==> src/rtl/rggen_rtl_pkg.sv <==
// ---------------------------------------------------------------------------
// rggen_rtl_pkg
//   Shared types and helpers for the register-access infrastructure.
//   - rggen_status_e        : response status encoding of the access bus
//   - rggen_arbiter_state_e : state encoding of the register-access arbiter
//   - clog2 / index_width   : width helpers for pointers, indices, counters
// ---------------------------------------------------------------------------
package rggen_rtl_pkg;

  typedef enum logic [1:0] {
    RGGEN_OKAY   = 2'b00,
    RGGEN_EXOKAY = 2'b01,
    RGGEN_SLVERR = 2'b10,
    RGGEN_DECERR = 2'b11
  } rggen_status_e;

  typedef enum logic [1:0] {
    RGGEN_ARB_IDLE     = 2'b00,
    RGGEN_ARB_ACCESS   = 2'b01,
    RGGEN_ARB_RESPONSE = 2'b10
  } rggen_arbiter_state_e;

  // Ceiling of log2; 0 for values of 1 or less.
  function automatic int clog2(input int value);
    int result;
    result = 0;
    for (int v = value - 1; v > 0; v = v >> 1) begin
      result = result + 1;
    end
    return result;
  endfunction

  // Width of an index over 'count' items, never narrower than one bit.
  function automatic int index_width(input int count);
    return (count > 1) ? clog2(count) : 1;
  endfunction

endpackage

==> src/rtl/rggen_round_robin_selector.sv <==
// ---------------------------------------------------------------------------
// rggen_round_robin_selector
//   Purely combinational round-robin pick: the first set request at or above
//   the pointer, searching upward and wrapping to 0.
//   Ports:
//     request_i [N]  : pending requests
//     pointer_i      : highest-priority position for this pick
//     grant_o   [N]  : one-hot grant (all zero when nothing is pending)
//     index_o        : binary index of the granted request
//     found_o        : at least one request was granted
// ---------------------------------------------------------------------------
module rggen_round_robin_selector
  import rggen_rtl_pkg::*;
#(
  parameter int N = 2,
  localparam int IW = index_width(N)
)(
  input  logic [N-1:0]  request_i,
  input  logic [IW-1:0] pointer_i,
  output logic [N-1:0]  grant_o,
  output logic [IW-1:0] index_o,
  output logic          found_o
);

  // Walk the requests starting at the pointer and keep only the first hit.
  always_comb begin
    int            sum;
    logic [IW-1:0] candidate;
    grant_o   = {N{1'b0}};
    index_o   = {IW{1'b0}};
    found_o   = 1'b0;
    sum       = 0;
    candidate = {IW{1'b0}};
    for (int i = 0; i < N; i++) begin
      sum       = int'(pointer_i) + i;
      candidate = IW'((sum >= N) ? (sum - N) : sum);
      if (!found_o && request_i[candidate]) begin
        grant_o[candidate] = 1'b1;
        index_o            = candidate;
        found_o            = 1'b1;
      end else begin
        found_o = found_o;
      end
    end
  end

endmodule

==> src/rtl/rggen_register_access_arbiter.sv <==
// ---------------------------------------------------------------------------
// rggen_register_access_arbiter
//   Shares one register-block access port between REQUESTERS hosts. A request
//   is granted round-robin in IDLE, driven downstream in ACCESS until the
//   downstream completes (or times out), and answered in RESPONSE. Only one
//   access is ever outstanding.
//   Ports:
//     i_clk, i_rst_n       : clock, asynchronous active-low reset
//     i_req_*              : packed per-host request (valid/write/addr/data/mask)
//     o_req_ready          : one-cycle pulse, request consumed
//     o_resp_valid         : one-cycle pulse to the granted host
//     o_resp_status/_read_data : result of the completed access
//     o_access_*           : downstream access, fields held while valid
//     i_access_ready/_status/_read_data : downstream completion
// ---------------------------------------------------------------------------
module rggen_register_access_arbiter
  import rggen_rtl_pkg::*;
#(
  parameter int REQUESTERS     = 2,
  parameter int ADDRESS_WIDTH  = 8,
  parameter int DATA_WIDTH     = 32,
  parameter int TIMEOUT_CYCLES = 0
)(
  input  logic                                i_clk,
  input  logic                                i_rst_n,
  input  logic [REQUESTERS-1:0]               i_req_valid,
  input  logic [REQUESTERS-1:0]               i_req_write,
  input  logic [REQUESTERS*ADDRESS_WIDTH-1:0] i_req_address,
  input  logic [REQUESTERS*DATA_WIDTH-1:0]    i_req_write_data,
  input  logic [REQUESTERS*DATA_WIDTH-1:0]    i_req_write_mask,
  output logic [REQUESTERS-1:0]               o_req_ready,
  output logic [REQUESTERS-1:0]               o_resp_valid,
  output logic [1:0]                          o_resp_status,
  output logic [DATA_WIDTH-1:0]               o_resp_read_data,
  output logic                                o_access_valid,
  output logic                                o_access_write,
  output logic [ADDRESS_WIDTH-1:0]            o_access_address,
  output logic [DATA_WIDTH-1:0]               o_access_write_data,
  output logic [DATA_WIDTH-1:0]               o_access_write_mask,
  input  logic                                i_access_ready,
  input  logic [1:0]                          i_access_status,
  input  logic [DATA_WIDTH-1:0]               i_access_read_data
);

  localparam int            IW         = index_width(REQUESTERS);
  localparam logic [IW-1:0] LAST_INDEX = IW'(REQUESTERS - 1);

  rggen_arbiter_state_e    state_q, state_d;
  logic [IW-1:0]           rr_ptr_q, rr_ptr_d;
  logic [IW-1:0]           grant_q, grant_d;
  logic                    write_q, write_d;
  logic [ADDRESS_WIDTH-1:0] address_q, address_d;
  logic [DATA_WIDTH-1:0]   write_data_q, write_data_d;
  logic [DATA_WIDTH-1:0]   write_mask_q, write_mask_d;
  rggen_status_e           status_q, status_d;
  logic [DATA_WIDTH-1:0]   read_data_q, read_data_d;

  logic [REQUESTERS-1:0]   select_grant_s;
  logic [IW-1:0]           select_index_s;
  logic                    select_found_s;
  logic                    timeout_s;

  rggen_round_robin_selector #(
    .N (REQUESTERS)
  ) u_selector (
    .request_i (i_req_valid),
    .pointer_i (rr_ptr_q),
    .grant_o   (select_grant_s),
    .index_o   (select_index_s),
    .found_o   (select_found_s)
  );

  if (TIMEOUT_CYCLES > 0) begin : g_timeout
    localparam int CW = index_width(TIMEOUT_CYCLES);
    logic [CW-1:0] count_q, count_d;

    // Count cycles spent in ACCESS; cleared everywhere else.
    always_comb begin
      if (state_q == RGGEN_ARB_ACCESS) begin
        count_d = count_q + CW'(1);
      end else begin
        count_d = {CW{1'b0}};
      end
    end

    // Timeout counter register.
    always_ff @(posedge i_clk or negedge i_rst_n) begin
      if (!i_rst_n) begin
        count_q <= {CW{1'b0}};
      end else begin
        count_q <= count_d;
      end
    end

    // Fires in the last allowed ACCESS cycle, so access_valid lasts TIMEOUT_CYCLES.
    assign timeout_s = (state_q == RGGEN_ARB_ACCESS) &&
                       (count_q == CW'(TIMEOUT_CYCLES - 1));
  end else begin : g_no_timeout
    assign timeout_s = 1'b0;
  end

  // FSM state register.
  always_ff @(posedge i_clk or negedge i_rst_n) begin
    if (!i_rst_n) begin
      state_q <= RGGEN_ARB_IDLE;
    end else begin
      state_q <= state_d;
    end
  end

  // FSM next-state logic.
  always_comb begin
    state_d = state_q;
    case (state_q)
      RGGEN_ARB_IDLE: begin
        if (select_found_s) begin
          state_d = RGGEN_ARB_ACCESS;
        end else begin
          state_d = RGGEN_ARB_IDLE;
        end
      end
      RGGEN_ARB_ACCESS: begin
        if (i_access_ready || timeout_s) begin
          state_d = RGGEN_ARB_RESPONSE;
        end else begin
          state_d = RGGEN_ARB_ACCESS;
        end
      end
      RGGEN_ARB_RESPONSE: state_d = RGGEN_ARB_IDLE;
      default:            state_d = RGGEN_ARB_IDLE;
    endcase
  end

  // FSM outputs, decoded from registered state (ready also from the selector).
  always_comb begin
    o_req_ready    = {REQUESTERS{1'b0}};
    o_resp_valid   = {REQUESTERS{1'b0}};
    o_access_valid = 1'b0;
    case (state_q)
      RGGEN_ARB_IDLE:     o_req_ready           = select_grant_s;
      RGGEN_ARB_ACCESS:   o_access_valid        = 1'b1;
      RGGEN_ARB_RESPONSE: o_resp_valid[grant_q] = 1'b1;
      default:            o_access_valid        = 1'b0;
    endcase
  end

  // Next values of the latched request, response and round-robin pointer.
  always_comb begin
    rr_ptr_d     = rr_ptr_q;
    grant_d      = grant_q;
    write_d      = write_q;
    address_d    = address_q;
    write_data_d = write_data_q;
    write_mask_d = write_mask_q;
    status_d     = status_q;
    read_data_d  = read_data_q;
    case (state_q)
      RGGEN_ARB_IDLE: begin
        if (select_found_s) begin
          grant_d      = select_index_s;
          write_d      = i_req_write[select_index_s];
          address_d    = i_req_address[int'(select_index_s)*ADDRESS_WIDTH +: ADDRESS_WIDTH];
          write_data_d = i_req_write_data[int'(select_index_s)*DATA_WIDTH +: DATA_WIDTH];
          write_mask_d = i_req_write_mask[int'(select_index_s)*DATA_WIDTH +: DATA_WIDTH];
        end else begin
          grant_d = grant_q;
        end
      end
      RGGEN_ARB_ACCESS: begin
        // A completion in the timeout cycle still reports the real status.
        if (i_access_ready) begin
          status_d    = rggen_status_e'(i_access_status);
          read_data_d = i_access_read_data;
        end else if (timeout_s) begin
          status_d    = RGGEN_SLVERR;
          read_data_d = {DATA_WIDTH{1'b0}};
        end else begin
          status_d = status_q;
        end
      end
      RGGEN_ARB_RESPONSE: begin
        rr_ptr_d = (grant_q == LAST_INDEX) ? {IW{1'b0}} : (grant_q + IW'(1));
      end
      default: rr_ptr_d = rr_ptr_q;
    endcase
  end

  // Latched request, response and pointer registers.
  always_ff @(posedge i_clk or negedge i_rst_n) begin
    if (!i_rst_n) begin
      rr_ptr_q     <= {IW{1'b0}};
      grant_q      <= {IW{1'b0}};
      write_q      <= 1'b0;
      address_q    <= {ADDRESS_WIDTH{1'b0}};
      write_data_q <= {DATA_WIDTH{1'b0}};
      write_mask_q <= {DATA_WIDTH{1'b0}};
      status_q     <= RGGEN_OKAY;
      read_data_q  <= {DATA_WIDTH{1'b0}};
    end else begin
      rr_ptr_q     <= rr_ptr_d;
      grant_q      <= grant_d;
      write_q      <= write_d;
      address_q    <= address_d;
      write_data_q <= write_data_d;
      write_mask_q <= write_mask_d;
      status_q     <= status_d;
      read_data_q  <= read_data_d;
    end
  end

  assign o_access_write      = write_q;
  assign o_access_address    = address_q;
  assign o_access_write_data = write_data_q;
  assign o_access_write_mask = write_mask_q;
  assign o_resp_status       = status_q;
  assign o_resp_read_data    = read_data_q;

endmodule
==> config.mk <==
export PLATFORM = ihp-sg13g2
export DESIGN_NAME = rggen_register_access_arbiter
export DESIGN_NICKNAME = d
export VERILOG_FILES = /design/src/rtl/rggen_rtl_pkg.sv /design/src/rtl/rggen_round_robin_selector.sv /design/src/rtl/rggen_register_access_arbiter.sv
export SDC_FILE = /design/constraint.sdc
export NUM_CORES = 1
export LEC_CHECK = 0
export BUFFER_PORTS_ARGS = -buffer_cell sg13g2_buf_4
export CAP_MARGIN = 10
export CORE_MARGIN = 20
export CORE_UTILIZATION = 35
export DETAILED_ROUTE_END_ITERATION = 8
export SLEW_MARGIN = 20
export SYNTH_ARGS = -nofsm -noshare
export SYNTH_HDL_FRONTEND = slang
export SYNTH_SLANG_ARGS = --single-unit
==> constraint.sdc <==
create_clock -name i_clk -period 1 [get_ports i_clk]
set_input_delay 0.2 -clock i_clk [delete_from_list [all_inputs] [get_ports i_clk]]
set_output_delay 0.2 -clock i_clk [all_outputs]
set_load 0.01 [all_outputs]
==> results of run 1 <==
layout by cell type (no fill, tap or decap):
master,count
sg13g2_buf_4,313
sg13g2_buf_8,38
sg13g2_a221oi_1,73
sg13g2_mux2_1,34
sg13g2_inv_2,2
sg13g2_nand2_2,1
sg13g2_a21oi_1,1
sg13g2_dfrbpq_2,1
sg13g2_nor3_2,2
sg13g2_or2_2,1
sg13g2_nor2b_2,2
sg13g2_buf_16,18
sg13g2_nor2_2,2
sg13g2_buf_2,36
sg13g2_o21ai_1,74
sg13g2_dfrbpq_1,110
sg13g2_and2_1,74
sg13g2_a21o_2,1
sg13g2_nand2b_2,1
sg13g2_nand2b_1,1
sg13g2_a21o_1,1
sg13g2_inv_1,77
sg13g2_a22oi_1,73
sg13g2_buf_1,74
worst min-delay path: stages:
cell,delay (ns)
sg13g2_buf_4,0.06
sg13g2_o21ai_1,0.04
sg13g2_a22oi_1,0.05
sequential cells by signal, indices dropped and copies added (netlist names):
signal / count
o_access_write_mask: 32
grant_q: 1
o_resp_status: 2
o_access_address: 8
o_access_write_data: 32
state_q: 2
o_resp_read_data: 32
rr_ptr_q: 1
o_access_write: 1
worst paths after layout:
| check | to | slack [ns] | depth (start not counted) |
|---|---|---|---|
| setup / recovery | o_req_ready[0] | -0.16 | 4 |
| hold / removal | o_access_address[4]$_DFFE_PN0P_ | 0.07 | 3 |
| setup reg to reg | o_access_write_mask[1]$_DFFE_PN0P_ | -0.05 | 7 |
| hold reg to reg | o_access_write_mask[3]$_DFFE_PN0P_ | 0.30 | 2 |
| max in group asynchronous | o_access_write_data[27]$_DFFE_PN0P_ | 0.47 | 3 |
| min in group asynchronous | o_access_write_data[11]$_DFFE_PN0P_ | 0.22 | 2 |
layout make-up:
cell class | count | area [um^2]
Clock buffer | 17 | 749
Clock inverter | 1 | 5.44
Fill cell | 1576 | 12600
Inverter | 78 | 428
Multi-Input combinational cell | 341 | 3980
Sequential cell | 111 | 5440
Timing Repair Buffer | 462 | 6370
power breakdown:
group          switching (uW)  internal (uW)  total, uW
logic                    3510           4900       8410
clock network            1260           2400       3660
registers                 805           8980       9780
Yosys cell counts (all sizes together):
library cell	instances
a221oi	73
nor2	2
or2	1
nor3	2
o21ai	74
mux2	34
a21oi	1
a21o	2
dfrbpq	111
inv	78
nand2b	2
and2	74
nor2b	2
buf	71
nand2	1
a22oi	73
logic make-up (layout without fill, tap and decap cells):
group | after synthesis | in the layout | synth area share [%]
muxes | 34 | 34 | 5.83
DFF | 111 | 111 | 51.4
AOI/OAI and AO/OA | 223 | 223 | 24.2
and+or+nand+nor | 84 | 84 | 7.18
buffers and inverters | 149 | 558 | 11.5
per-layer routing:
metal / global-route usage (%) / share of wire (%)
Metal2: 23.7 / 55
Metal3: 14.6 / 43
Metal4: 0 / 1.3
Metal5: 0 / 0
stage by stage:
stage / total power (uW) / hold WS [ns] / util (%) / TNS (ns) / instances
2_1_floorplan: 13100 / 0.281 / - / 0 / 601
3_3_place_gp: 17600 / 0.286 / 53.7 / -0.0220 / 982
3_5_place_dp: 17700 / 0.290 / 53.7 / -0.0340 / 982
4_1_cts: 21800 / 0.0448 / 56.9 / -4.11 / 1005
5_1_grt: 22900 / 0.00891 / 57.4 / -7.21 / 1010
6_report: 21800 / 0.0653 / 57.4 / -1.11 / 1010
what timing repair did:
| item | in CTS | in global routing |
|---|---|---|
| setup buffers | 5 | 11 |
| hold endpoints to repair | 0 | 0 |
| endpoints found under the setup margin | 16 | 79 |
| pin swaps | 12 | 5 |
| resized for setup | 27 | 17 |
==> impl_metrics.prom, run 1 <==
# TYPE chip_impl_metric gauge
chip_impl_metric{name="crit_path_largest_cell_delay",unit="ns"} 0.18
chip_impl_metric{name="min_period",unit="ns"} 1.16
chip_impl_metric{name="worst-slew-pin-transition",unit="ns"} 0.180
chip_impl_metric{name="vias",unit=""} 5942
chip_impl_metric{name="timing.fmax",unit="MHz"} 864
chip_impl_metric{name="synth_seq_cells",unit=""} 111
chip_impl_metric{name="wl",unit="um"} 32400
chip_impl_info{name="critPathKind",value="flop to output port"} 1
chip_impl_metric{name="cts_made_buffers",unit=""} 17
chip_impl_metric{name="drc",unit=""} 0
chip_impl_metric{name="synth_to_layout_area_growth",unit="%"} 60.2
chip_impl_metric{name="fp.coreArea",unit="mm^2"} 0.0296
chip_impl_metric{name="synth.net_count",unit=""} 786
chip_impl_metric{name="report.final.slew_viol_count",unit=""} 0
chip_impl_info{name="critical-path-top-delay-family",value="simple AND/OR/NAND/NOR gates"} 1
chip_impl_metric{name="pin_count_of_the_biggest_net_entering_global_routing",unit=""} 17
chip_impl_metric{name="synth_largest_type_area_fraction",unit="%"} 51.4
chip_impl_metric{name="cp_data_required_time",unit="ns"} 0.80
chip_impl_metric{name="critical_path_buf_inv_count",unit=""} 2
chip_impl_info{name="synth_area_leaders",value="sg13g2_dfrbpq_1, sg13g2_a221oi_1, sg13g2_a22oi_1"} 1
chip_impl_metric{name="wl_metal4",unit="um"} 434
chip_impl_metric{name="die_h",unit="um"} 214
chip_impl_metric{name="wl_per_cell",unit="um"} 32.1
chip_impl_metric{name="yosysUniqueCellTypes",unit=""} 21
chip_impl_metric{name="skew",unit="ns"} 0.0112
chip_impl_metric{name="syn_area",unit="mm^2"} 0.0106
chip_impl_info{name="hp-class",value="input port to flop"} 1
chip_impl_metric{name="finish.instance_area",unit="mm^2"} 0.0170
chip_impl_metric{name="post_synth_inst_count",unit=""} 601
chip_impl_metric{name="final_critical_path_setup_slack",unit="ns"} -0.157
chip_impl_metric{name="metal3WireLength",unit="um"} 14100
chip_impl_metric{name="insertedDiodeCount",unit=""} 0
chip_impl_metric{name="gp_congestion",unit=""} 0.588
chip_impl_metric{name="cp.arrival",unit="ns"} 0.96
chip_impl_metric{name="gr_ovfl_total",unit=""} 0
chip_impl_metric{name="power-per-cell-area",unit="mW/mm^2"} 1290
chip_impl_metric{name="area_post_placement",unit="mm^2"} 0.0159
chip_impl_metric{name="num_rows",unit=""} 45
chip_impl_info{name="list_of_cells_traversed_by_the_critical_path",value="or2_2 > buf_8 > nor3_2 > buf_4"} 1
chip_impl_info{name="timing.critical_path.from",value="state_q[1]$_DFF_PN0_"} 1
chip_impl_metric{name="post-place-ws",unit="ns"} -0.0191
chip_impl_metric{name="drt-pass1-iter-count",unit=""} 4
chip_impl_info{name="regToRegStartpoint",value="state_q[1]$_DFF_PN0_"} 1
chip_impl_metric{name="place.detailed.hpwl",unit="um"} 27300
chip_impl_info{name="end_kind",value="output port"} 1
chip_impl_info{name="ctsRootBufferMaster",value="sg13g2_buf_8"} 1
chip_impl_info{name="min-delay-start",value="i_req_address[4]"} 1
chip_impl_info{name="start_kind",value="flop"} 1
chip_impl_metric{name="clock_path_buffers",unit=""} 2
chip_impl_info{name="run_status",value="finished, violations left"} 1
chip_impl_metric{name="vias_per_cell",unit=""} 5.88
chip_impl_info{name="unrepaired_setup_endpoints_after_global_routing",value="true"} 1
chip_impl_metric{name="clock-sinks",unit=""} 111
chip_impl_metric{name="final-hold-violation-count",unit=""} 0
chip_impl_info{name="clock_tree_from_tritoncts",value="done"} 1
chip_impl_metric{name="max-cap-violations",unit=""} 0
chip_impl_metric{name="design.portCount",unit=""} 297
chip_impl_metric{name="setup_viol_count_final",unit=""} 42
chip_impl_metric{name="dr.first_iter.drc_count",unit=""} 244
chip_impl_metric{name="critPathMaxFanout",unit=""} 3
chip_impl_metric{name="clk_pin_slew",unit="ns"} 0.03
chip_impl_metric{name="ant_nets",unit=""} 0
chip_impl_metric{name="clk-insertion-delay-late",unit="ns"} 0.31
chip_impl_metric{name="max_fanout_violation_count",unit=""} 1
chip_impl_metric{name="max_slew_headroom_at_the_worst_pin",unit="%"} 92.8
chip_impl_metric{name="grt_pass1_vias",unit=""} 6396
chip_impl_metric{name="post_route_cells_drive_above_1_share",unit="%"} 41.4
chip_impl_metric{name="depth_of_the_cts_h_tree",unit=""} 4
chip_impl_metric{name="layout.nets",unit=""} 1196
chip_impl_metric{name="finalCritPeriodShare",unit="%"} 116
chip_impl_metric{name="initial_core_util",unit="%"} 35.8
chip_impl_metric{name="n_tap_cell",unit=""} 0
chip_impl_metric{name="avgSynthCellArea",unit="um^2"} 17.6
chip_impl_metric{name="synth_warnings",unit=""} 1
chip_impl_metric{name="io_buffer_count",unit=""} 296
chip_impl_metric{name="fp.dieW",unit="um"} 214
chip_impl_metric{name="number_of_hold_repair_buffers_added_at_the_cts_stage",unit=""} 0
chip_impl_info{name="slowest_stage",value="sg13g2_dfrbpq_2"} 1
chip_impl_metric{name="peak_supply_drop",unit="mV"} 11.4
chip_impl_metric{name="grt_first_pass_wirelength",unit="um"} 47300
chip_impl_info{name="cell_taking_the_most_area_after_synthesis",value="sg13g2_dfrbpq_1"} 1
chip_impl_metric{name="grt.total_usage",unit="%"} 9.34
chip_impl_metric{name="grt_antenna_before_repair",unit=""} 0
chip_impl_metric{name="routedLengthmetal2",unit="um"} 17900
chip_impl_metric{name="p_leak",unit="uW"} 0.953
chip_impl_info{name="violations",value="fanout limit, setup timing"} 1
chip_impl_metric{name="synth_sequential_area_ratio",unit="%"} 51.4
chip_impl_metric{name="die_area",unit="mm^2"} 0.0458
No activity file was read; power rests on OpenSTA's default activity.
==> run 2, diff against run 1 <==
Settings changed: RECOVER_POWER set to 50.
==> run 2 against run 1 <==
  * The flow still finishes with violations (fanout limit, setup timing)
  * Die area did not move
  * Sequential share of layout area rose by 0.22 points
  * Combinational power fell by 2%
  * Clock power barely moved
  * Core utilization fell by 0.40 points
  * Global-route usage did not move
  * Flip-flop and latch count did not move
  * Via count barely moved
  * Critical path depth did not move
==> impl_metrics.prom, run 2 (synthesis gave the netlist of run 1 again) <==
# TYPE chip_impl_metric gauge
chip_impl_metric{name="switching_power",unit="uW"} 5530
chip_impl_metric{name="skew",unit="ns"} 0.0118
chip_impl_metric{name="p_leak",unit="uW"} 0.955
chip_impl_metric{name="clock_path_buffers",unit=""} 2
chip_impl_info{name="clock_tree_from_tritoncts",value="done"} 1
chip_impl_metric{name="die_area",unit="mm^2"} 0.0458
chip_impl_metric{name="dr.first_iter.drc_count",unit=""} 247
chip_impl_metric{name="cts_made_buffers",unit=""} 17
chip_impl_metric{name="grt.total_usage",unit="%"} 9.34
chip_impl_metric{name="finalCritPeriodShare",unit="%"} 116
chip_impl_metric{name="timing.fmax",unit="MHz"} 866
chip_impl_metric{name="worst-slew-pin-transition",unit="ns"} 0.231
chip_impl_metric{name="crit_path_largest_cell_delay",unit="ns"} 0.18
chip_impl_metric{name="wl_per_cell",unit="um"} 32.1
chip_impl_metric{name="number_of_hold_repair_buffers_added_at_the_cts_stage",unit=""} 0
chip_impl_metric{name="fp.dieW",unit="um"} 214
chip_impl_metric{name="cp_data_required_time",unit="ns"} 0.80
chip_impl_metric{name="gp_congestion",unit=""} 0.588
chip_impl_info{name="layout_common_cells",value="sg13g2_buf_4, sg13g2_dfrbpq_1, sg13g2_buf_1"} 1
chip_impl_metric{name="ant_nets",unit=""} 0
chip_impl_metric{name="clock-sinks",unit=""} 111
chip_impl_metric{name="cell_count_final_fillers_out",unit=""} 1010
chip_impl_metric{name="post-layout-total-power",unit="uW"} 21700
chip_impl_metric{name="drt-pass1-iter-count",unit=""} 4
chip_impl_metric{name="finish.utilization",unit="%"} 57.0
chip_impl_metric{name="clk-insertion-delay-late",unit="ns"} 0.31
chip_impl_metric{name="clk_pin_slew",unit="ns"} 0.03
chip_impl_info{name="start_kind",value="flop"} 1
chip_impl_metric{name="grt_antenna_before_repair",unit=""} 0
chip_impl_metric{name="report.final.slew_viol_count",unit=""} 0
chip_impl_info{name="critPathKind",value="flop to output port"} 1
chip_impl_metric{name="finish.instance_area",unit="mm^2"} 0.0169
chip_impl_metric{name="initial_core_util",unit="%"} 35.8
chip_impl_metric{name="vias",unit=""} 5943
chip_impl_metric{name="final-hold-violation-count",unit=""} 0
chip_impl_metric{name="drc",unit=""} 0
chip_impl_metric{name="max_slew_headroom_at_the_worst_pin",unit="%"} 90.8
chip_impl_metric{name="layout.nets",unit=""} 1196
chip_impl_metric{name="setup_viol_count_final",unit=""} 39
chip_impl_metric{name="fp.coreArea",unit="mm^2"} 0.0296
chip_impl_metric{name="area_post_placement",unit="mm^2"} 0.0159
chip_impl_metric{name="die_h",unit="um"} 214
chip_impl_metric{name="design.portCount",unit=""} 297
chip_impl_metric{name="wl",unit="um"} 32400
chip_impl_metric{name="gr_ovfl_total",unit=""} 0
chip_impl_metric{name="place.detailed.hpwl",unit="um"} 27300
chip_impl_metric{name="n_tap_cell",unit=""} 0
chip_impl_metric{name="power-per-cell-area",unit="mW/mm^2"} 1290
chip_impl_metric{name="max-cap-violations",unit=""} 0
chip_impl_metric{name="depth_of_the_cts_h_tree",unit=""} 4
chip_impl_metric{name="power_frac_seq",unit="%"} 45.1
chip_impl_info{name="slowest_stage",value="sg13g2_dfrbpq_2"} 1
chip_impl_metric{name="insertedDiodeCount",unit=""} 0
chip_impl_metric{name="fill_cells",unit=""} 1589
chip_impl_metric{name="comb_power_share",unit="%"} 38.0
chip_impl_metric{name="multi_input_area",unit="mm^2"} 0.00397
chip_impl_metric{name="grt_first_pass_wirelength",unit="um"} 47300
chip_impl_info{name="hp-class",value="input port to flop"} 1
chip_impl_metric{name="num_rows",unit=""} 45
chip_impl_metric{name="placed_cells",unit=""} 982
chip_impl_metric{name="critPathMaxFanout",unit=""} 3
chip_impl_info{name="violations",value="fanout limit, setup timing"} 1
chip_impl_metric{name="post_route_cells_drive_above_1_share",unit="%"} 38.7
chip_impl_metric{name="synth_to_layout_area_growth",unit="%"} 59.1
chip_impl_info{name="unrepaired_setup_endpoints_after_global_routing",value="true"} 1
chip_impl_info{name="list_of_cells_traversed_by_the_critical_path",value="or2_2 > buf_8 > nor3_2 > buf_4"} 1
chip_impl_metric{name="vias_per_cell",unit=""} 5.88
chip_impl_metric{name="cp.arrival",unit="ns"} 0.96
chip_impl_metric{name="pin_count_of_the_biggest_net_entering_global_routing",unit=""} 17
chip_impl_metric{name="grt_pass1_vias",unit=""} 6396
chip_impl_metric{name="switching_share",unit="%"} 25.6
chip_impl_metric{name="peak_supply_drop",unit="mV"} 10.6
chip_impl_metric{name="io_buffer_count",unit=""} 296
chip_impl_metric{name="internal_power",unit="uW"} 16100
chip_impl_info{name="end_kind",value="output port"} 1
chip_impl_info{name="run_status",value="finished, violations left"} 1
chip_impl_metric{name="area.sequential",unit="mm^2"} 0.00544
chip_impl_metric{name="max_fanout_violation_count",unit=""} 1
chip_impl_info{name="final_common_cell",value="sg13g2_buf_4"} 1
chip_impl_metric{name="final_critical_path_setup_slack",unit="ns"} -0.155
chip_impl_info{name="ctsRootBufferMaster",value="sg13g2_buf_8"} 1
chip_impl_metric{name="min_period",unit="ns"} 1.16
chip_impl_metric{name="setup_tns",unit="ns"} -1.07
chip_impl_metric{name="power_frac_clock",unit="%"} 16.9
run 2: cell types whose count changed in the layout (fill, tap and decap cells not counted):
| cell | before | now |
|---|---|---|
| sg13g2_dlygate4sd2_1 | 0 | 1 |
| sg13g2_nor2_2 | 2 | 1 |
| sg13g2_dlygate4sd1_1 | 0 | 3 |
| sg13g2_nor2_1 | 0 | 1 |
| sg13g2_buf_8 | 38 | 37 |
| sg13g2_buf_1 | 74 | 96 |
| sg13g2_buf_4 | 313 | 298 |
| sg13g2_buf_2 | 36 | 26 |
run 2: power by group through the flow:
stage | logic (uW) | clock network (uW) | registers (uW)
2_1_floorplan | 3020 | 0 | 10000
6_report | 8240 | 3660 | 9760
3_5_place_dp | 7850 | 0 | 9820
4_1_cts | 8260 | 3730 | 9800
5_1_grt | 8920 | 3900 | 9940
3_3_place_gp | 7830 | 0 | 9780
run 2: per-layer routing:
layer | GRT usage (%) | vias to the layer above | routed length, um
Metal5 | 0 | - | 9
Metal4 | 0 | 4 | 514
Metal3 | 14.6 | 100 | 14100
Metal2 | 23.7 | 2749 | 17800
Metal1 | - | 3090 | -
run 2: cell type report:
type / count / share of cell area, %
timing repair buffer: 462 / 37.1
clock inverter: 1 / 0.0323
sequential: 111 / 32.3
multi-input combinational: 341 / 23.6
inverter: 78 / 2.54
clock buffer: 17 / 4.45
run 2: what timing repair did:
item | CTS | global route
pin swaps | 12 | 5
gates resized for setup | 27 | 17
endpoints found under the setup margin | 16 | 79
setup buffers | 5 | 11
run 2: final timing paths:
path	slack [ns]	startpoint	depth (start not counted)	endpoint
worst min register to register	0.30	o_access_address[2]$_DFFE_PN0P_	2	o_access_address[2]$_DFFE_PN0P_
worst max-delay path	-0.16	state_q[1]$_DFF_PN0_	4	o_req_ready[0]
min in group asynchronous	0.35	i_rst_n	2	o_resp_read_data[8]$_DFFE_PN0P_
worst max register to register	-0.05	state_q[1]$_DFF_PN0_	7	o_access_write_mask[1]$_DFFE_PN0P_
max in group asynchronous	0.23	i_rst_n	3	o_access_write$_DFFE_PN0P_
worst min-delay path	0.07	i_req_write_mask[5]	3	o_access_write_mask[5]$_DFFE_PN0P_
run 2: worst max-delay path: cells and delay by family (launching register included):
| kind | cells | cell delay, ns |
|---|---|---|
| DFF | 1 | 0.18 |
| buffers and inverters | 2 | 0.22 |
| and+or+nand+nor | 2 | 0.26 |
run 2: metrics by stage:
stage | setup slack [ns] | hold slack [ns]
floorplan | 0.108 | 0.281
detailed placement | -0.0191 | 0.290
global route | -0.243 | 0.00891
finish | -0.155 | 0.0653
global placement | -0.0220 | 0.286
CTS | -0.196 | 0.0448
==> run 3, diff against run 2 <==
Clock period 1 ns to 1.06 ns, I/O delays scaled along.
==> run 3 against run 2 <==
  * The flow still finishes with violations (fanout limit, setup timing)
  * Flip-flop and latch count unchanged
  * Clock skew down 0.0076 ns
  * Non-clock buffer count down 9
  * Hold slack better by 0.017 ns
  * Power down 5.3%
  * Global-route usage about the same
  * Via count down 0.82%
  * First-iteration DRC count up 41%
  * Clock power down 6.0%
  * Combinational power down 4.1%
  * Routed wire length up 0.83%
  * Critical path type unchanged
  * Highest routed layer is now Metal4
==> impl_metrics.prom, run 3 (synthesis gave the netlist of run 1 again) <==
# TYPE chip_impl_metric gauge
chip_impl_metric{name="power_frac_seq",unit="%"} 44.7
chip_impl_info{name="start_kind",value="flop"} 1
chip_impl_metric{name="p_leak",unit="uW"} 0.958
chip_impl_metric{name="num_rows",unit=""} 45
chip_impl_metric{name="setup_viol_count_final",unit=""} 4
chip_impl_metric{name="clk_pin_slew",unit="ns"} 0.03
chip_impl_metric{name="metal3WireLength",unit="um"} 13800
chip_impl_info{name="violations",value="fanout limit, setup timing"} 1
chip_impl_metric{name="wl",unit="um"} 32700
chip_impl_metric{name="fp.dieW",unit="um"} 214
chip_impl_metric{name="vias",unit=""} 5894
chip_impl_metric{name="final_critical_path_setup_slack",unit="ns"} -0.0776
chip_impl_metric{name="wl_metal4",unit="um"} 649
chip_impl_info{name="end_kind",value="output port"} 1
chip_impl_metric{name="design.portCount",unit=""} 297
chip_impl_info{name="layout_common_cells",value="sg13g2_buf_4, sg13g2_dfrbpq_1, sg13g2_buf_1"} 1
chip_impl_metric{name="finalHoldWorstSlack",unit="ns"} 0.0820
chip_impl_metric{name="grt_first_pass_wirelength",unit="um"} 47300
chip_impl_metric{name="max-cap-violations",unit=""} 0
chip_impl_info{name="run_status",value="finished, violations left"} 1
chip_impl_metric{name="final-hold-violation-count",unit=""} 0
chip_impl_info{name="final_common_cell",value="sg13g2_buf_4"} 1
chip_impl_metric{name="min_period",unit="ns"} 1.14
chip_impl_metric{name="clock-sinks",unit=""} 111
chip_impl_metric{name="cts_made_buffers",unit=""} 17
chip_impl_metric{name="depth_of_the_cts_h_tree",unit=""} 4
chip_impl_metric{name="report.final.slew_viol_count",unit=""} 0
chip_impl_metric{name="peak_supply_drop",unit="mV"} 22.3
chip_impl_metric{name="routedLengthmetal2",unit="um"} 18200
chip_impl_metric{name="skew",unit="ns"} 0.00418
chip_impl_metric{name="clk-insertion-delay-late",unit="ns"} 0.30
chip_impl_metric{name="cp_data_required_time",unit="ns"} 0.85
chip_impl_metric{name="post_route_cells_drive_above_1_share",unit="%"} 38.2
chip_impl_metric{name="max_fanout_violation_count",unit=""} 1
chip_impl_metric{name="drc",unit=""} 0
chip_impl_metric{name="fp.coreArea",unit="mm^2"} 0.0296
chip_impl_metric{name="ant_nets",unit=""} 0
chip_impl_metric{name="worst-slew-pin-transition",unit="ns"} 0.252
chip_impl_metric{name="io_buffer_count",unit=""} 296
chip_impl_metric{name="die_area",unit="mm^2"} 0.0458
chip_impl_metric{name="internal_power",unit="uW"} 15300
chip_impl_metric{name="power_frac_clock",unit="%"} 16.8
chip_impl_info{name="unrepaired_setup_endpoints_after_global_routing",value="true"} 1
chip_impl_metric{name="finalCritPeriodShare",unit="%"} 107
chip_impl_metric{name="max_slew_headroom_at_the_worst_pin",unit="%"} 90.0
chip_impl_metric{name="wl_per_cell",unit="um"} 32.6
chip_impl_metric{name="critPathMaxFanout",unit=""} 4
chip_impl_metric{name="dr.first_iter.drc_count",unit=""} 348
chip_impl_metric{name="initial_core_util",unit="%"} 35.8
chip_impl_metric{name="switching_share",unit="%"} 25.4
chip_impl_metric{name="gp_congestion",unit=""} 0.582
chip_impl_metric{name="grt_antenna_before_repair",unit=""} 0
chip_impl_metric{name="comb_power_share",unit="%"} 38.5
chip_impl_info{name="ctsRootBufferMaster",value="sg13g2_buf_8"} 1
chip_impl_info{name="regToRegStartpoint",value="state_q[0]$_DFF_PN0_"} 1
chip_impl_info{name="critPathKind",value="flop to output port"} 1
chip_impl_info{name="min-delay-start",value="i_req_write_mask[19]"} 1
chip_impl_metric{name="worstHoldPathCells",unit=""} 3
chip_impl_metric{name="die_h",unit="um"} 214
chip_impl_info{name="hp-class",value="input port to flop"} 1
chip_impl_metric{name="insertedDiodeCount",unit=""} 0
chip_impl_metric{name="place.detailed.hpwl",unit="um"} 27600
chip_impl_metric{name="drt-pass1-iter-count",unit=""} 4
chip_impl_metric{name="pin_count_of_the_biggest_net_entering_global_routing",unit=""} 17
chip_impl_info{name="clock_tree_from_tritoncts",value="done"} 1
chip_impl_metric{name="gr_ovfl_total",unit=""} 0
chip_impl_metric{name="layout.nets",unit=""} 1187
chip_impl_info{name="timing.critical_path.from",value="state_q[0]$_DFF_PN0_"} 1
chip_impl_metric{name="power-per-cell-area",unit="mW/mm^2"} 1210
chip_impl_metric{name="switching_power",unit="uW"} 5200
chip_impl_metric{name="rr_worst_depth",unit=""} 7
chip_impl_metric{name="timing.fmax",unit="MHz"} 879
chip_impl_metric{name="cp.arrival",unit="ns"} 0.93
chip_impl_metric{name="n_tap_cell",unit=""} 0
chip_impl_metric{name="grt.total_usage",unit="%"} 9.36
chip_impl_metric{name="grt_pass1_vias",unit=""} 6254
chip_impl_metric{name="number_of_hold_repair_buffers_added_at_the_cts_stage",unit=""} 0
chip_impl_metric{name="clock_path_buffers",unit=""} 2
chip_impl_info{name="top_signal_layer_used",value="Metal4"} 1
chip_impl_metric{name="synth_to_layout_area_growth",unit="%"} 59.4
chip_impl_metric{name="vias_per_cell",unit=""} 5.89
chip_impl_metric{name="post-place-ws",unit="ns"} -0.0340
==> run 3: worst paths after layout <==
path | end | slack [ns]
setup / recovery | o_req_ready[0] | -0.08
hold / removal | o_access_write_mask[19]$_DFFE_PN0P_ | 0.08
setup reg to reg | o_access_write_data[12]$_DFFE_PN0P_ | 0.01
hold reg to reg | o_access_write_mask[12]$_DFFE_PN0P_ | 0.29
max in group asynchronous | o_access_write_mask[28]$_DFFE_PN0P_ | 0.26
min in group asynchronous | o_resp_read_data[25]$_DFFE_PN0P_ | 0.21
==> run 3: routing by layer <==
metal | GRT usage [%] | up-vias
Metal3 | 14.2 | 124
Metal4 | 0 | 0
Metal1 | - | 3062
Metal5 | 0 | -
Metal2 | 24.4 | 2708
==> run 3: power by group through the flow <==
stage / Combinational [uW] / Sequential [uW] / Clock, uW
5_1_grt: 8540 / 9330 / 3650
3_5_place_dp: 7320 / 9260 / 0
6_report: 7900 / 9170 / 3440
3_3_place_gp: 7280 / 9220 / 0
4_1_cts: 7410 / 9230 / 3500
2_1_floorplan: 2850 / 9460 / 0
==> run 3: layout make-up <==
class                      instances  area [um^2]
clock buffer                      17          749
clock inverter                     1         5.44
fill                            1567        12700
inverter                          78          428
multi-input combinational        341         3970
sequential                       111         5440
timing repair buffer             453         6280
==> run 3: through the flow <==
step	TNS, ns	instances	total power, uW	util (%)	instance area [um^2]
after CTS	-0.334	994	20100	56.1	16600
final	-0.262	1001	20500	57.1	16900
after floorplan	0	601	12300	-	10600
after global routing	-1.23	1001	21500	57.1	16900
after global placement	-0.0803	972	16500	53.4	15800
after detailed placement	-0.415	972	16600	53.4	15800
==> run 3: timing repair <==
action,CTS,global route
pin swaps,3,30
endpoints found under the setup margin,2,74
cloned,0,0
gates resized for setup,6,50
setup buffers,4,7
==> run 3: worst max-delay path: stages, from the launching register on <==
cell and delay [ns]:
sg13g2_dfrbpq_2 0.18, sg13g2_or2_1 0.13, sg13g2_buf_8 0.09, sg13g2_nor3_2 0.10, sg13g2_buf_4 0.13
